## src/rtl/rra_pkg.sv

```systemverilog
// Shared definitions for the request-queue bank that feeds the RRA round-robin arbiter.
package rra_pkg;

    localparam int NUM_REQ_DEFAULT = 4;

    typedef logic [$clog2(NUM_REQ_DEFAULT)-1:0] idx_t;

    // Exactly one bit set; callers zero-extend narrower vectors.
    function automatic logic onehot_chk(input logic [31:0] v);
        return (v != '0) && ((v & (v - 32'd1)) == '0);
    endfunction

endpackage

```

## src/rtl/req_fifo.sv

```systemverilog
// Single DATA_W x DEPTH FIFO with power-of-two wrapping pointers and an explicit occupancy count.
module req_fifo
    import rra_pkg::*;
#(
    parameter int DATA_W = 8,
    parameter int DEPTH  = 4
) (
    input  logic                       clk,
    input  logic                       rst_n,
    input  logic                       push,
    input  logic [DATA_W-1:0]          push_data,
    input  logic                       pop,
    output logic [DATA_W-1:0]          head_data,
    output logic [$clog2(DEPTH):0]     count,
    output logic                       empty,
    output logic                       full
);

    localparam int AW = $clog2(DEPTH);

    logic [DATA_W-1:0] mem [DEPTH];
    logic [AW-1:0]     wr_ptr;
    logic [AW-1:0]     rd_ptr;
    logic [AW:0]       count_q;

    always_ff @(posedge clk or negedge rst_n) begin
        if (!rst_n) begin
            wr_ptr  <= '0;
            rd_ptr  <= '0;
            count_q <= '0;
        end else begin
            if (push) wr_ptr <= wr_ptr + 1'b1;
            if (pop)  rd_ptr <= rd_ptr + 1'b1;
            case ({push, pop})
                2'b10:   count_q <= count_q + 1'b1;
                2'b01:   count_q <= count_q - 1'b1;
                default: count_q <= count_q;
            endcase
        end
    end

    // Storage carries no reset; occupancy alone decides what is valid.
    always_ff @(posedge clk) begin
        if (push) mem[wr_ptr] <= push_data;
    end

    assign head_data = mem[rd_ptr];
    assign count     = count_q;
    assign empty     = (count_q == '0);
    assign full      = (count_q == (AW + 1)'(DEPTH));

endmodule

```

## src/rtl/req_queue_bank.sv

```systemverilog
// Per-requester FIFOs upstream of the round-robin arbiter; one registered pop output per grant.
// Optional macro GNT_ERR_EN adds a sticky gnt_err flag for malformed or empty-queue grants.
module req_queue_bank
    import rra_pkg::*;
#(
    parameter int NUM_REQ = NUM_REQ_DEFAULT,
    parameter int DATA_W  = 8,
    parameter int DEPTH   = 4
) (
    input  logic                         clk,
    input  logic                         rst_n,
    input  logic [NUM_REQ-1:0]           push_valid,
    input  logic [NUM_REQ*DATA_W-1:0]    push_data,
    output logic [NUM_REQ-1:0]           push_ready,
    output logic [NUM_REQ-1:0]           REQ,
    input  logic [NUM_REQ-1:0]           GNT,
    output logic                         out_valid,
    output logic [DATA_W-1:0]            out_data,
    output logic [$clog2(NUM_REQ)-1:0]   out_id
`ifdef GNT_ERR_EN
    ,
    output logic                         gnt_err
`endif
);

    localparam int IDX_W = $clog2(NUM_REQ);

    logic [NUM_REQ-1:0]     full;
    logic [NUM_REQ-1:0]     empty;
    logic [NUM_REQ-1:0]     push_en;
    logic [NUM_REQ-1:0]     pop_en;
    logic [DATA_W-1:0]      head [NUM_REQ];
    logic                   gnt_onehot;
    logic [IDX_W-1:0]       sel_id_p0;
    logic [DATA_W-1:0]      sel_data_p0;

    for (genvar i = 0; i < NUM_REQ; i++) begin : g_fifo
        logic [$clog2(DEPTH):0] count_unused;
        req_fifo #(.DATA_W(DATA_W), .DEPTH(DEPTH)) u_fifo (
            .clk       (clk),
            .rst_n     (rst_n),
            .push      (push_en[i]),
            .push_data (push_data[i*DATA_W +: DATA_W]),
            .pop       (pop_en[i]),
            .head_data (head[i]),
            .count     (count_unused),
            .empty     (empty[i]),
            .full      (full[i])
        );
    end

    // A full queue refuses a push even when it is popped in the same cycle.
    assign push_ready = ~full;
    assign REQ        = ~empty;
    assign push_en    = push_valid & ~full;

    assign gnt_onehot = onehot_chk(32'(GNT));
    assign pop_en     = gnt_onehot ? (GNT & REQ) : '0;

    always_comb begin
        sel_id_p0   = '0;
        sel_data_p0 = '0;
        for (int i = 0; i < NUM_REQ; i++) begin
            if (pop_en[i]) begin
                sel_id_p0   = IDX_W'(i);
                sel_data_p0 = head[i];
            end
        end
    end

    // p0 -> output register
    always_ff @(posedge clk or negedge rst_n) begin
        if (!rst_n) begin
            out_valid <= 1'b0;
            out_data  <= '0;
            out_id    <= '0;
        end else begin
            out_valid <= |pop_en;
            if (|pop_en) begin
                out_data <= sel_data_p0;
                out_id   <= sel_id_p0;
            end
        end
    end

`ifdef GNT_ERR_EN
    // An idle GNT=0 is legal; multi-hot or a grant to an empty queue is not.
    always_ff @(posedge clk or negedge rst_n) begin
        if (!rst_n) begin
            gnt_err <= 1'b0;
        end else if ((GNT != '0) && (!gnt_onehot || ((GNT & ~REQ) != '0))) begin
            gnt_err <= 1'b1;
        end
    end
`endif

endmodule

```

## config.mk

```make
export PLATFORM = ihp-sg13g2
export DESIGN_NAME = req_queue_bank
export DESIGN_NICKNAME = d
export VERILOG_FILES = /design/src/rtl/rra_pkg.sv /design/src/rtl/req_fifo.sv /design/src/rtl/req_queue_bank.sv
export SDC_FILE = /design/constraint.sdc
export NUM_CORES = 1
export LEC_CHECK = 0
export ABC_AREA = 1
export BUFFER_PORTS_ARGS = -buffer_cell sg13g2_buf_2
export CAP_MARGIN = 20
export CORE_UTILIZATION = 31
export CTS_CLUSTER_DIAMETER = 80
export DETAILED_ROUTE_END_ITERATION = 7
export PLACE_DENSITY_LB_ADDON = 0.3
export SYNTH_ARGS = -nofsm -noshare
export SYNTH_HDL_FRONTEND = slang
export SYNTH_SLANG_ARGS = --single-unit
```

## constraint.sdc

```tcl
create_clock -name clk -period 2.3 [get_ports clk]
set_clock_uncertainty 0.1 [all_clocks]
set_input_delay 0.23 -clock clk [delete_from_list [all_inputs] [get_ports clk]]
set_output_delay 0.23 -clock clk [all_outputs]
set_load 0.1 [all_outputs]
```

==> run_summary.xml, run 1 <==
<?xml version="1.0" encoding="UTF-8"?>
<metrics>
  <group name="floorplanning">
    <metric name="initial_standard_cell_utilization_of_the_core" unit="">0.3172</metric>
    <metric name="tap-cell-count" unit="">0</metric>
    <metric name="die_width" unit="um">255.1</metric>
    <metric name="rows" unit="">57</metric>
    <metric name="pin_count" unit="">61</metric>
    <metric name="floorplan.core_area" unit="um^2">47370</metric>
    <metric name="vertical_extent_of_the_die" unit="um">255.1</metric>
    <metric name="design.die.area" unit="um^2">65100</metric>
  </group>
  <group name="job">
    <metric name="timing.max_cap.violations" unit="">0</metric>
  </group>
  <group name="route">
    <metric name="drt-wirelength-per-cell" unit="um">21.75</metric>
    <metric name="number_of_nets_with_antenna_violations_after_routing" unit="">0</metric>
    <metric name="detailroute.via_count" unit="">6514</metric>
    <metric name="totalWireLength" unit="um">26710</metric>
    <metric name="post_drt_via_cell_ratio" unit="">5.305</metric>
    <metric name="remaining_design_rule_violation_count" unit="">0</metric>
    <metric name="drt-initial-drc-count" unit="">204</metric>
    <metric name="dr.pass1.iters" unit="">4</metric>
  </group>
  <group name="layout">
    <metric name="register_area" unit="um^2">8181</metric>
    <metric name="nets" unit="">1265</metric>
    <metric name="layout_commonest_cell" unit="">sg13g2_nand2_1</metric>
    <metric name="layout_common_cells" unit="">177 x sg13g2_nand2_1, 167 x sg13g2_dfrbpq_1, 155 x sg13g2_o21ai_1</metric>
    <metric name="fillCellCount" unit="">3037</metric>
    <metric name="flow.area_growth_from_synthesis" unit="%">19.66</metric>
    <metric name="multiInputGateArea" unit="um^2">5425</metric>
    <metric name="antenna-diode-count" unit="">0</metric>
    <metric name="final_core_utilization" unit="">0.3795</metric>
    <metric name="final_layout_size_suffix_gt1_frac" unit="">0.1107</metric>
  </group>
  <group name="timing">
    <metric name="worst_pin_slew" unit="ns">0.3331</metric>
    <metric name="finalSetupTns" unit="ns">0</metric>
    <metric name="drv_fanout" unit="">1</metric>
    <metric name="worst_slew_margin_rel" unit="">0.8672</metric>
    <metric name="setup_violations" unit="">0</metric>
    <metric name="timing_max_transition_violations_final" unit="">0</metric>
    <metric name="rsz0062_at_grt" unit="">false</metric>
    <metric name="hold-worst-slack" unit="ns">0.02288</metric>
    <metric name="finalHoldViolCount" unit="">0</metric>
    <metric name="finalCritPeriodShare" unit="">0.6295</metric>
    <metric name="period_minus_slack" unit="ns">1.448</metric>
    <metric name="max_freq" unit="MHz">690.6</metric>
  </group>
  <group name="synth">
    <metric name="synth_cell_type_count" unit="">26</metric>
    <metric name="yosysWarningCount" unit="">1</metric>
    <metric name="ys.flop_type" unit="">sg13g2_dfrbpq_1</metric>
    <metric name="yosys.area.top_type_share" unit="">0.5446</metric>
    <metric name="synthesis.area_per_instance" unit="um^2">15.80</metric>
    <metric name="yosysTopAreaCell" unit="">sg13g2_dfrbpq_1</metric>
    <metric name="netlist_top_cells_area" unit="">sg13g2_dfrbpq_1 54%, sg13g2_o21ai_1 9.4%, sg13g2_nand2_1 8.6%, sg13g2_nor2_1 6.2%, sg13g2_buf_8 3.1%</metric>
    <metric name="area_of_the_mapped_netlist" unit="um^2">15020</metric>
    <metric name="post_synth_inst_count" unit="">951</metric>
    <metric name="postSynthRegisterBits" unit="">167</metric>
    <metric name="synth_seq_area_share" unit="">0.5446</metric>
  </group>
  <group name="power">
    <metric name="p_per_area" unit="nW/um^2">688.7</metric>
    <metric name="ir_worst_vdd" unit="uV">10150</metric>
    <metric name="post_route_total_power" unit="uW">12380</metric>
    <metric name="p_leak" unit="uW">1.928</metric>
  </group>
  <group name="clocking">
    <metric name="numCtsBuffers" unit="">49</metric>
    <metric name="ctsHoldBuffers" unit="">21</metric>
    <metric name="cts.reportedPaths.clkPinSlew" unit="ns">0.03</metric>
    <metric name="clock_tree.htree_level_count" unit="">5</metric>
    <metric name="cts.sink_count" unit="">167</metric>
    <metric name="cts_setup_buffers" unit="">0</metric>
    <metric name="tritoncts" unit="">done</metric>
    <metric name="insertion_delay" unit="ns">0.37</metric>
    <metric name="count_of_instances_resized_after_the_clock_tree_is_built" unit="">0</metric>
    <metric name="clockRootBuffer" unit="">sg13g2_buf_8</metric>
    <metric name="cts.path.max_buffers" unit="">3</metric>
  </group>
  <group name="worst_hold_path">
    <metric name="worstHoldPathType" unit="">in2reg</metric>
  </group>
  <group name="placement">
    <metric name="global_placer_s_final_weighted_congestion" unit="">0.4616</metric>
    <metric name="portBuffers" unit="">60</metric>
    <metric name="place_hpwl" unit="um">20850</metric>
  </group>
  <group name="critical_path">
    <metric name="timing.critical_path.slowest_stage_cell" unit="">sg13g2_dfrbpq_1</metric>
    <metric name="required" unit="ns">2.44</metric>
    <metric name="startpoint_type" unit="">register</metric>
    <metric name="worstSetupEndpointType" unit="">register</metric>
    <metric name="crit_path_cell_trace" unit="">nor2_2 -&gt; nand2_1 -&gt; nand4_1 -&gt; buf_1 -&gt; buf_1 -&gt; nor2_1 -&gt; nor3_1 -&gt; nand3_1</metric>
    <metric name="critPathMaxFanout" unit="">8</metric>
    <metric name="criticalPathCategory" unit="">reg2reg</metric>
    <metric name="arrival" unit="ns">1.59</metric>
    <metric name="critical-path-top-cell-by-count" unit="">sg13g2_buf_1</metric>
    <metric name="critical-path-max-stage-delay" unit="ns">0.20</metric>
  </group>
  <group name="grt">
    <metric name="grt_max_degree" unit="">17</metric>
    <metric name="grt_pass1_vias" unit="">6976</metric>
    <metric name="wire_length_of_the_first_global_routing_pass" unit="um">42580</metric>
    <metric name="global_route.overflow_total" unit="">0</metric>
    <metric name="grt_util_all_layers" unit="">0.05529</metric>
    <metric name="antenna_violations_before_repair" unit="">0</metric>
  </group>
  <group name="run_status">
    <metric name="outcome" unit="">finished, violations left</metric>
    <metric name="violations" unit="">max-fanout violations</metric>
  </group>
</metrics>
[flip-flops by register name, summed over array words and instances (netlist names)]
| signal | flops |
|---|---|
| g_fifo.u_fifo.wr_ptr | 8 |
| g_fifo.u_fifo.mem | 128 |
| out_id | 2 |
| out_valid | 1 |
| out_data | 8 |
| g_fifo.u_fifo.count | 12 |
| g_fifo.u_fifo.rd_ptr | 8 |
[where the power goes]
group | switching [uW] | internal (uW) | total (uW)
Clock | 944 | 2070 | 3020
Combinational | 2020 | 1060 | 3090
Sequential | 503 | 5780 | 6280
[metrics by stage]
| step | area, um^2 | std cells | setup WS (ns) |
|---|---|---|---|
| floorplan | 15940 | 1078 | 0.7676 |
| global placement | 16060 | 1149 | 0.7588 |
| detailed placement | 16060 | 1149 | 0.7119 |
| CTS | 17940 | 1226 | 0.7806 |
| global route | 17980 | 1228 | 0.6251 |
| finish | 17980 | 1228 | 0.8521 |
[final cells by class]
type                       instances  area share
timing repair buffer             150     0.07822
sequential                       167      0.4551
clock inverter                     7    0.002119
multi-input combinational        640      0.3018
clock buffer                      49     0.08367
tie                              128     0.05168
inverter                          87     0.02745
[routing by layer]
layer / up-vias / share of wire / GRT usage / wire length, um
Metal5: - / 0 / 0 / 0
Metal4: 0 / 0.012 / 0 / 328
Metal3: 56 / 0.49 / 0.09828 / 12970
Metal2: 2853 / 0.50 / 0.1250 / 13400
Metal1: 3605 / - / - / -
[worst max-delay path: cells and delay by family (launching register included)]
family	cells	cell delay (ns)
buffers and inverters	2	0.32
DFF	1	0.20
and+or+nand+nor	6	0.70
[path summary, 6_finish.rpt]
kind                                            startpoint                          to  slack, ns  depth (start not counted)
worst max-delay path             g_fifo[0].u_fifo.count[0]                 out_data[4]       0.85                          8
worst min-delay path                         push_data[22]  g_fifo[2].u_fifo.mem[0][6]       0.02                          3
worst max register to register   g_fifo[0].u_fifo.count[0]                 out_data[4]       0.85                          8
worst min register to register  g_fifo[1].u_fifo.rd_ptr[1]  g_fifo[1].u_fifo.rd_ptr[1]       0.18                          1
max in group asynchronous                            rst_n  g_fifo[2].u_fifo.rd_ptr[1]       1.28                          4
min in group asynchronous                            rst_n                   out_id[1]       0.34                          2
[synthesized netlist by cell type (4+ instances only)]
| cell | count |
|---|---|
| sg13g2_nand3_1 | 40 |
| sg13g2_buf_2 | 9 |
| sg13g2_inv_1 | 78 |
| sg13g2_xnor2_1 | 16 |
| sg13g2_a21o_1 | 9 |
| sg13g2_o21ai_1 | 155 |
| sg13g2_nand2_2 | 10 |
| sg13g2_nand2b_1 | 18 |
| sg13g2_buf_4 | 23 |
| sg13g2_buf_8 | 20 |
| sg13g2_a21oi_1 | 18 |
| sg13g2_dfrbpq_1 | 167 |
| sg13g2_nand2_1 | 177 |
| sg13g2_buf_1 | 4 |
| sg13g2_nor2_2 | 6 |
| sg13g2_nor2b_1 | 4 |
| sg13g2_nor2_1 | 129 |
| sg13g2_inv_2 | 8 |
| sg13g2_nor3_1 | 48 |
[cell families after synthesis]
kind of cell / after synthesis / synth area share
other: 1 / 0.0004831
xor gates and xnor gates: 18 / 0.01739
buffers and inverters: 143 / 0.09384
AOI/OAI and AO/OA: 184 / 0.1135
DFF: 167 / 0.5446
and+or+nand+nor: 438 / 0.2302
Note: power is estimated with default switching activity, not from simulation.
==> run 2, diff against run 1 <==
--- a/config.mk
+++ b/config.mk
@@ -5,7 +5,7 @@
 export SDC_FILE = /design/constraint.sdc
 export NUM_CORES = 1
 export LEC_CHECK = 0
-export ABC_AREA = 1
+export ABC_AREA = 0
 export BUFFER_PORTS_ARGS = -buffer_cell sg13g2_buf_2
 export CAP_MARGIN = 20
 export CORE_UTILIZATION = 31
==> constraint.sdc (replaced) <==
create_clock -name clk -period 1.3 [get_ports clk]
set_clock_uncertainty 0.1 [all_clocks]
set_input_delay 0.13 -clock clk [delete_from_list [all_inputs] [get_ports clk]]
set_output_delay 0.13 -clock clk [all_outputs]
set_load 0.1 [all_outputs]
==> run_summary.xml, run 2 <==
<?xml version="1.0" encoding="UTF-8"?>
<metrics>
  <group name="power">
    <metric name="p_leak" unit="uW">1.829</metric>
    <metric name="comb_power_share" unit="">0.285</metric>
    <metric name="clk_pwr_share" unit="">0.226</metric>
    <metric name="switching_share_of_power" unit="">0.2380</metric>
    <metric name="p_switching" unit="uW">5617</metric>
    <metric name="ir_worst_vdd" unit="uV">36490</metric>
    <metric name="p_per_area" unit="nW/um^2">1282</metric>
    <metric name="intPower" unit="uW">17980</metric>
    <metric name="sequential_cell_fraction_of_total_power" unit="">0.489</metric>
  </group>
  <group name="grt">
    <metric name="global_route.overflow_total" unit="">0</metric>
    <metric name="grt_util_all_layers" unit="">0.05372</metric>
    <metric name="antenna_violations_before_repair" unit="">0</metric>
    <metric name="wire_length_of_the_first_global_routing_pass" unit="um">37690</metric>
    <metric name="grt_max_degree" unit="">17</metric>
    <metric name="grt_pass1_vias" unit="">5375</metric>
  </group>
  <group name="layout">
    <metric name="flow.area_growth_from_synthesis" unit="%">27.87</metric>
    <metric name="register_area" unit="um^2">8194</metric>
    <metric name="final_core_utilization" unit="">0.4043</metric>
    <metric name="max_flop_register" unit="">g_fifo.u_fifo.mem</metric>
    <metric name="nets" unit="">926</metric>
    <metric name="design_area" unit="um^2">18400</metric>
    <metric name="fillCellCount" unit="">2713</metric>
    <metric name="final_layout_size_suffix_gt1_frac" unit="">0.1879</metric>
    <metric name="largest_register_ff_count" unit="">128</metric>
    <metric name="multiInputGateArea" unit="um^2">5489</metric>
    <metric name="antenna-diode-count" unit="">0</metric>
    <metric name="layout_commonest_cell" unit="">sg13g2_dfrbpq_1</metric>
    <metric name="layout_common_cells" unit="">160 x sg13g2_dfrbpq_1, 130 x sg13g2_mux2_1, 128 x sg13g2_tiehi</metric>
  </group>
  <group name="synth">
    <metric name="synth_compound_gate_area_share" unit="">0.03324</metric>
    <metric name="synthesis.area_per_instance" unit="um^2">24.94</metric>
    <metric name="yosysTopAreaCell" unit="">sg13g2_dfrbpq_1</metric>
    <metric name="synth_seq_area_share" unit="">0.5685</metric>
    <metric name="yosys.area.top_type_share" unit="">0.5685</metric>
    <metric name="yosysMostFrequentCell" unit="">sg13g2_dfrbpq_1</metric>
    <metric name="netlist_top_cells_area" unit="">sg13g2_dfrbpq_1 57%, sg13g2_mux2_1 16%, sg13g2_mux4_1 8.5%, sg13g2_xnor2_1 1.7%, sg13g2_buf_2 1.4%</metric>
    <metric name="synth_simple_gate_area_frac" unit="">0.07098</metric>
    <metric name="ys.flop_type" unit="">sg13g2_dfrbpq_1</metric>
    <metric name="post_synth_inst_count" unit="">577</metric>
    <metric name="postSynthRegisterBits" unit="">167</metric>
    <metric name="synth_comb_area_leader" unit="">multiplexers</metric>
    <metric name="synth_cell_type_count" unit="">36</metric>
    <metric name="area_of_the_mapped_netlist" unit="um^2">14390</metric>
    <metric name="yosysWarningCount" unit="">1</metric>
    <metric name="muxShareOfSynthArea" unit="">0.2486</metric>
    <metric name="synth_xor_xnor_area_share" unit="">0.02723</metric>
    <metric name="leading_post_synthesis_cells_by_instance_count" unit="">167 x sg13g2_dfrbpq_1, 130 x sg13g2_mux2_1, 32 x sg13g2_mux4_1</metric>
  </group>
  <group name="clocking">
    <metric name="numCtsBuffers" unit="">49</metric>
    <metric name="cts.sink_count" unit="">167</metric>
    <metric name="cts.path.max_buffers" unit="">3</metric>
    <metric name="clock_tree.htree_level_count" unit="">5</metric>
    <metric name="cts.reportedPaths.clkPinSlew" unit="ns">0.03</metric>
    <metric name="insertion_delay" unit="ns">0.38</metric>
    <metric name="tritoncts" unit="">done</metric>
    <metric name="clockRootBuffer" unit="">sg13g2_buf_8</metric>
  </group>
  <group name="timing">
    <metric name="worst_pin_slew" unit="ns">0.2395</metric>
    <metric name="timing_max_transition_violations_final" unit="">0</metric>
    <metric name="worst_slew_margin_rel" unit="">0.9045</metric>
    <metric name="drv_fanout" unit="">1</metric>
    <metric name="finalHoldViolCount" unit="">0</metric>
    <metric name="rsz0062_at_grt" unit="">true</metric>
    <metric name="finalCritPeriodShare" unit="">0.9815</metric>
    <metric name="max_freq" unit="MHz">783.7</metric>
    <metric name="period_minus_slack" unit="ns">1.276</metric>
    <metric name="setup_violations" unit="">0</metric>
  </group>
  <group name="route">
    <metric name="detailroute.via_count" unit="">4935</metric>
    <metric name="drt-wirelength-per-cell" unit="um">28.08</metric>
    <metric name="number_of_nets_with_antenna_violations_after_routing" unit="">0</metric>
    <metric name="dr.pass1.iters" unit="">4</metric>
    <metric name="post_drt_via_cell_ratio" unit="">5.551</metric>
    <metric name="remaining_design_rule_violation_count" unit="">0</metric>
    <metric name="totalWireLength" unit="um">24960</metric>
    <metric name="drt-initial-drc-count" unit="">142</metric>
  </group>
  <group name="critical_path">
    <metric name="critPathMaxFanout" unit="">8</metric>
    <metric name="worstReg2RegStart" unit="">g_fifo[1].u_fifo.count[0]</metric>
    <metric name="arrival" unit="ns">1.41</metric>
    <metric name="startpoint" unit="">GNT[3]</metric>
    <metric name="worst-r2r-setup-slack" unit="ns">0.08</metric>
    <metric name="r2r_cells" unit="">6</metric>
    <metric name="worst_setup_path_endpoint" unit="">out_data[7]</metric>
    <metric name="logic_depth_of_the_worst_setup_path_including_buffers" unit="">8</metric>
    <metric name="worstSetupEndpointType" unit="">register</metric>
    <metric name="worst_r2r_endpoint" unit="">out_data[7]</metric>
    <metric name="path_buf_inv" unit="">3</metric>
    <metric name="criticalPathCategory" unit="">in2reg</metric>
    <metric name="required" unit="ns">1.43</metric>
    <metric name="critical-path-max-stage-delay" unit="ns">0.38</metric>
    <metric name="worst_path_dominant_cell_family" unit="">buffers and inverters</metric>
    <metric name="crit_path_cell_trace" unit="">dlygate4sd3_1 -&gt; buf_4 -&gt; nor2b_1 -&gt; a22oi_1 -&gt; or3_1 -&gt; buf_1 -&gt; a221oi_1 -&gt; a22oi_1</metric>
    <metric name="timing.critical_path.slowest_stage_cell" unit="">sg13g2_dlygate4sd3_1</metric>
    <metric name="critical-path-top-cell-by-count" unit="">sg13g2_a22oi_1</metric>
    <metric name="startpoint_type" unit="">input pin</metric>
  </group>
  <group name="floorplanning">
    <metric name="vertical_extent_of_the_die" unit="um">250.5</metric>
    <metric name="design.die.area" unit="um^2">62730</metric>
    <metric name="tap-cell-count" unit="">0</metric>
    <metric name="floorplan.core_area" unit="um^2">45520</metric>
    <metric name="die_width" unit="um">250.5</metric>
    <metric name="rows" unit="">56</metric>
    <metric name="pin_count" unit="">61</metric>
    <metric name="initial_standard_cell_utilization_of_the_core" unit="">0.3162</metric>
  </group>
  <group name="placement">
    <metric name="dp_area" unit="um^2">16000</metric>
    <metric name="place_hpwl" unit="um">18580</metric>
    <metric name="global_placer_s_final_weighted_congestion" unit="">0.4765</metric>
    <metric name="portBuffers" unit="">60</metric>
  </group>
  <group name="run_status">
    <metric name="violations" unit="">max-fanout violations</metric>
    <metric name="outcome" unit="">finished, violations left</metric>
  </group>
  <group name="job">
    <metric name="timing.max_cap.violations" unit="">0</metric>
  </group>
  <group name="worst_hold_path">
    <metric name="worstHoldPathType" unit="">in2reg</metric>
  </group>
</metrics>
-- run 2: cell types whose count changed in the layout (fill, tap and decap cells not counted), sizes merged, moves of 12 or more --
cell | before | now
nor3 | 48 | 12
inv | 94 | 28
nor2b | 6 | 18
nor2 | 135 | 11
mux2 | 0 | 130
nand3 | 40 | 17
nand2b | 18 | 2
a22oi | 2 | 18
o21ai | 155 | 6
nand2 | 187 | 15
mux4 | 0 | 32
dlygate4sd3 | 23 | 42
-- run 2: cell type report --
cell class | count | area share
Tie cell | 128 | 0.05048
Multi-Input combinational cell | 340 | 0.2982
Clock inverter | 7 | 0.002070
Timing Repair Buffer | 177 | 0.1159
Inverter | 21 | 0.006310
Sequential cell | 167 | 0.4452
Clock buffer | 49 | 0.08173
-- run 2: tightest hold or removal path, stage by stage --
cell            delay (ns)
sg13g2_buf_2          0.10
sg13g2_nand4_1        0.07
sg13g2_nand3_1        0.09
sg13g2_nand3_1        0.05
-- run 2: logic make-up (layout without fill, tap and decap cells) --
| kind of cell | count (synthesis) | after routing |
|---|---|---|
| compound gates | 42 | 42 |
| other cells | 1 | 128 |
| mux | 162 | 162 |
| flops | 167 | 167 |
| simple gates | 109 | 109 |
| buf+inv | 69 | 254 |
| xor+xnor | 27 | 27 |
-- run 2: per-layer routing --
layer | track usage | wire [um] | vias up
Metal1 | - | - | 2729
Metal2 | 0.1220 | 12720 | 2173
Metal3 | 0.09495 | 12080 | 33
Metal4 | 0 | 173 | 0
Metal5 | 0 | 0 | -
-- run 2: power groups by stage --
stage	clock [uW]	combinational, uW	sequential, uW
6_report	5330	6720	11500
5_1_grt	5660	7260	11800
4_1_cts	5430	6750	11600
3_5_place_dp	0	6590	11600
3_3_place_gp	0	6580	11600
2_1_floorplan	0	4900	11700
-- run 2: worst min-delay path by stage --
stage,from,cells after the start,slack [ns],to
final,GNT[1],4,0.05,out_id[1]
after global routing,GNT[1],5,0.09,g_fifo[3].u_fifo.rd_ptr[0]
after CTS,GNT[1],4,0.07,g_fifo[1].u_fifo.rd_ptr[0]
after detailed placement,out_data[2],2,0.19,out_data[2]
after global placement,out_data[5],2,0.20,out_data[5]
after floorplan,rst_n,0,0.13,g_fifo[0].u_fifo.count[1]
-- run 2: timing repair --
item                                    4_1_cts  5_1_grt
resized for setup                             5       17
hold buffers                                 42        0
endpoints found under the setup margin        4       25
setup buffers                                 0       12
hold endpoints to repair                    146        0
pin swaps                                     0        8
-- run 2: metrics by stage --
stage | setup WS [ns] | setup TNS [ns] | hold WS (ns) | cells | total power [uW]
after global placement | 0.07615 | 0 | 0.1959 | 780 | 18180
after detailed placement | 0.04755 | 0 | 0.1937 | 780 | 18220
after floorplan | -0.1174 | -1.524 | 0.1270 | 704 | 16600
after CTS | 0.003547 | 0 | 0.06852 | 878 | 23750
after global routing | -0.03151 | -0.08176 | 0.09302 | 889 | 24700
final | 0.02407 | 0 | 0.05465 | 889 | 23600
==> run 3, diff against run 2 <==
--- a/config.mk
+++ b/config.mk
@@ -9,7 +9,9 @@
 export BUFFER_PORTS_ARGS = -buffer_cell sg13g2_buf_2
 export CAP_MARGIN = 20
 export CORE_UTILIZATION = 31
+export CTS_BUF_LIST = sg13g2_buf_8
 export CTS_CLUSTER_DIAMETER = 80
+export CTS_CLUSTER_SIZE = 8
 export DETAILED_ROUTE_END_ITERATION = 7
 export PLACE_DENSITY_LB_ADDON = 0.3
 export SYNTH_ARGS = -nofsm -noshare
==> run_summary.xml, run 3 (same netlist as run 2, synthesis figures left out) <==
<?xml version="1.0" encoding="UTF-8"?>
<metrics>
  <group name="layout">
    <metric name="final_core_utilization" unit="">0.3931</metric>
    <metric name="nets" unit="">918</metric>
    <metric name="final_layout_size_suffix_gt1_frac" unit="">0.1850</metric>
    <metric name="flow.area_growth_from_synthesis" unit="%">24.32</metric>
    <metric name="layout_common_cells" unit="">162 x sg13g2_dfrbpq_1, 130 x sg13g2_mux2_1, 128 x sg13g2_tiehi</metric>
    <metric name="antenna-diode-count" unit="">0</metric>
    <metric name="fillCellCount" unit="">2744</metric>
    <metric name="largest_register_ff_count" unit="">128</metric>
    <metric name="max_flop_register" unit="">g_fifo.u_fifo.mem</metric>
    <metric name="layout_commonest_cell" unit="">sg13g2_dfrbpq_1</metric>
  </group>
  <group name="route">
    <metric name="number_of_nets_with_antenna_violations_after_routing" unit="">0</metric>
    <metric name="post_drt_via_cell_ratio" unit="">5.565</metric>
    <metric name="detailroute.via_count" unit="">4903</metric>
    <metric name="dr.pass1.iters" unit="">4</metric>
    <metric name="drt-initial-drc-count" unit="">166</metric>
    <metric name="totalWireLength" unit="um">24990</metric>
    <metric name="drt-wirelength-per-cell" unit="um">28.36</metric>
    <metric name="remaining_design_rule_violation_count" unit="">0</metric>
  </group>
  <group name="power">
    <metric name="p_per_area" unit="nW/um^2">1257</metric>
    <metric name="p_leak" unit="uW">1.848</metric>
    <metric name="ir_worst_vdd" unit="uV">36500</metric>
  </group>
  <group name="timing">
    <metric name="finalHoldViolCount" unit="">0</metric>
    <metric name="worst_slew_margin_rel" unit="">0.9042</metric>
    <metric name="rsz0062_at_grt" unit="">true</metric>
    <metric name="timing_max_transition_violations_final" unit="">0</metric>
    <metric name="period_minus_slack" unit="ns">1.241</metric>
    <metric name="max_freq" unit="MHz">805.9</metric>
    <metric name="worst_pin_slew" unit="ns">0.2401</metric>
    <metric name="setup_violations" unit="">0</metric>
    <metric name="finalSetupTns" unit="ns">0</metric>
    <metric name="drv_fanout" unit="">1</metric>
    <metric name="finalCritPeriodShare" unit="">0.9545</metric>
  </group>
  <group name="clocking">
    <metric name="tritoncts" unit="">done</metric>
    <metric name="clockRootBuffer" unit="">sg13g2_buf_8</metric>
    <metric name="cts.sink_count" unit="">167</metric>
    <metric name="numCtsBuffers" unit="">49</metric>
    <metric name="cts.reportedPaths.clkPinSlew" unit="ns">0.03</metric>
    <metric name="clock_tree.htree_level_count" unit="">5</metric>
    <metric name="cts.path.max_buffers" unit="">3</metric>
    <metric name="insertion_delay" unit="ns">0.31</metric>
  </group>
  <group name="floorplanning">
    <metric name="die_width" unit="um">250.5</metric>
    <metric name="tap-cell-count" unit="">0</metric>
    <metric name="floorplan.core_area" unit="um^2">45520</metric>
    <metric name="design.die.area" unit="um^2">62730</metric>
    <metric name="initial_standard_cell_utilization_of_the_core" unit="">0.3162</metric>
    <metric name="rows" unit="">56</metric>
    <metric name="pin_count" unit="">61</metric>
    <metric name="vertical_extent_of_the_die" unit="um">250.5</metric>
  </group>
  <group name="placement">
    <metric name="global_placer_s_final_weighted_congestion" unit="">0.4765</metric>
    <metric name="place_hpwl" unit="um">18580</metric>
    <metric name="portBuffers" unit="">60</metric>
  </group>
  <group name="critical_path">
    <metric name="crit_path_cell_trace" unit="">buf_2 -&gt; dlygate4sd3_1 -&gt; nor3_2 -&gt; nand3_1 -&gt; buf_1 -&gt; or4_1 -&gt; a21oi_1 -&gt; nand3b_1</metric>
    <metric name="required" unit="ns">1.38</metric>
    <metric name="startpoint_type" unit="">input pin</metric>
    <metric name="timing.critical_path.slowest_stage_cell" unit="">sg13g2_dlygate4sd3_1</metric>
    <metric name="worstSetupEndpointType" unit="">register</metric>
    <metric name="critical-path-max-stage-delay" unit="ns">0.39</metric>
    <metric name="arrival" unit="ns">1.32</metric>
    <metric name="criticalPathCategory" unit="">in2reg</metric>
    <metric name="critPathMaxFanout" unit="">7</metric>
    <metric name="r2r_cells" unit="">6</metric>
  </group>
  <group name="grt">
    <metric name="groute.layer.metal4.usage" unit="">0</metric>
    <metric name="metal3_usage" unit="">0.09484</metric>
    <metric name="grt_pass1_vias" unit="">5364</metric>
    <metric name="grt_util_all_layers" unit="">0.05393</metric>
    <metric name="grt_max_degree" unit="">17</metric>
    <metric name="gr-max-usage-layer" unit="">Metal2</metric>
    <metric name="global_route.overflow_total" unit="">0</metric>
    <metric name="wire_length_of_the_first_global_routing_pass" unit="um">37710</metric>
    <metric name="use_metal2" unit="">0.1231</metric>
    <metric name="antenna_violations_before_repair" unit="">0</metric>
  </group>
  <group name="run_status">
    <metric name="violations" unit="">max-fanout violations</metric>
    <metric name="outcome" unit="">finished, violations left</metric>
  </group>
  <group name="job">
    <metric name="timing.max_cap.violations" unit="">0</metric>
  </group>
  <group name="worst_hold_path">
    <metric name="min_path_cells" unit="">4</metric>
    <metric name="worstHoldPathType" unit="">in2reg</metric>
  </group>
</metrics>
run 3: critical path: cells and delay by family:
kind                   cells  cell delay (ns)
AOI/OAI and AO/OA          1             0.08
buffers and inverters      3             0.63
and+or+nand+nor            4             0.47
run 3: final timing paths:
path	from	endpoint	slack (ns)
worst max register to register	g_fifo[1].u_fifo.count[0]	out_data[7]	0.08
worst min register to register	out_data[3]	out_data[3]	0.20
worst min-delay path	push_valid[2]	g_fifo[2].u_fifo.count[1]	0.02
max in group asynchronous	rst_n	out_valid	0.43
min in group asynchronous	rst_n	g_fifo[1].u_fifo.count[1]	0.35
worst max-delay path	GNT[2]	g_fifo[0].u_fifo.count[2]	0.06
run 3: timing repair:
action / 4_1_cts / 5_1_grt
pin swaps: 0 / 8
setup buffers: 0 / 9
hold buffers: 36 / 1
hold endpoints to repair: 132 / 1
gates resized for setup: 1 / 12
endpoints found under the setup margin: 1 / 27
run 3: power breakdown:
| group | internal [uW] | total (uW) | switching (uW) |
|---|---|---|---|
| Sequential | 10500 | 11600 | 1020 |
| Clock | 2770 | 4300 | 1520 |
| Combinational | 3720 | 6640 | 2920 |
| Total | 17000 | 22500 | 5470 |
run 3: area by class of cell:
| cell class | instances | area [um^2] | area share |
|---|---|---|---|
| clock buffer | 49 | 1156 | 0.06460 |
| clock inverter | 7 | 38.10 | 0.002130 |
| inverter | 21 | 116.1 | 0.006490 |
| multi-input combinational | 340 | 5489 | 0.3068 |
| sequential | 167 | 8190 | 0.4578 |
| tie | 128 | 929.0 | 0.05192 |
| timing repair buffer | 169 | 1974 | 0.1103 |
run 3: stage by stage:
step | cells | setup WS [ns] | total power, uW | instance area [um^2] | hold slack (ns)
3_5_place_dp | 780 | 0.04755 | 18220 | 16000 | 0.1937
2_1_floorplan | 704 | -0.1174 | 16600 | 15330 | 0.1270
4_1_cts | 872 | 0.01190 | 22660 | 17780 | 0.005071
6_report | 881 | 0.05913 | 22490 | 17890 | 0.01893
3_3_place_gp | 780 | 0.07615 | 18180 | 16000 | 0.1959
5_1_grt | 881 | -0.01597 | 23560 | 17890 | 0.006150
run 3: layer usage:
layer / routed length [um] / up-vias / part of all wire
Metal1: - / 2709 / -
Metal2: 12850 / 2171 / 0.51
Metal3: 12000 / 23 / 0.48
Metal4: 135 / 0 / 0.0054
Metal5: 0 / - / 0
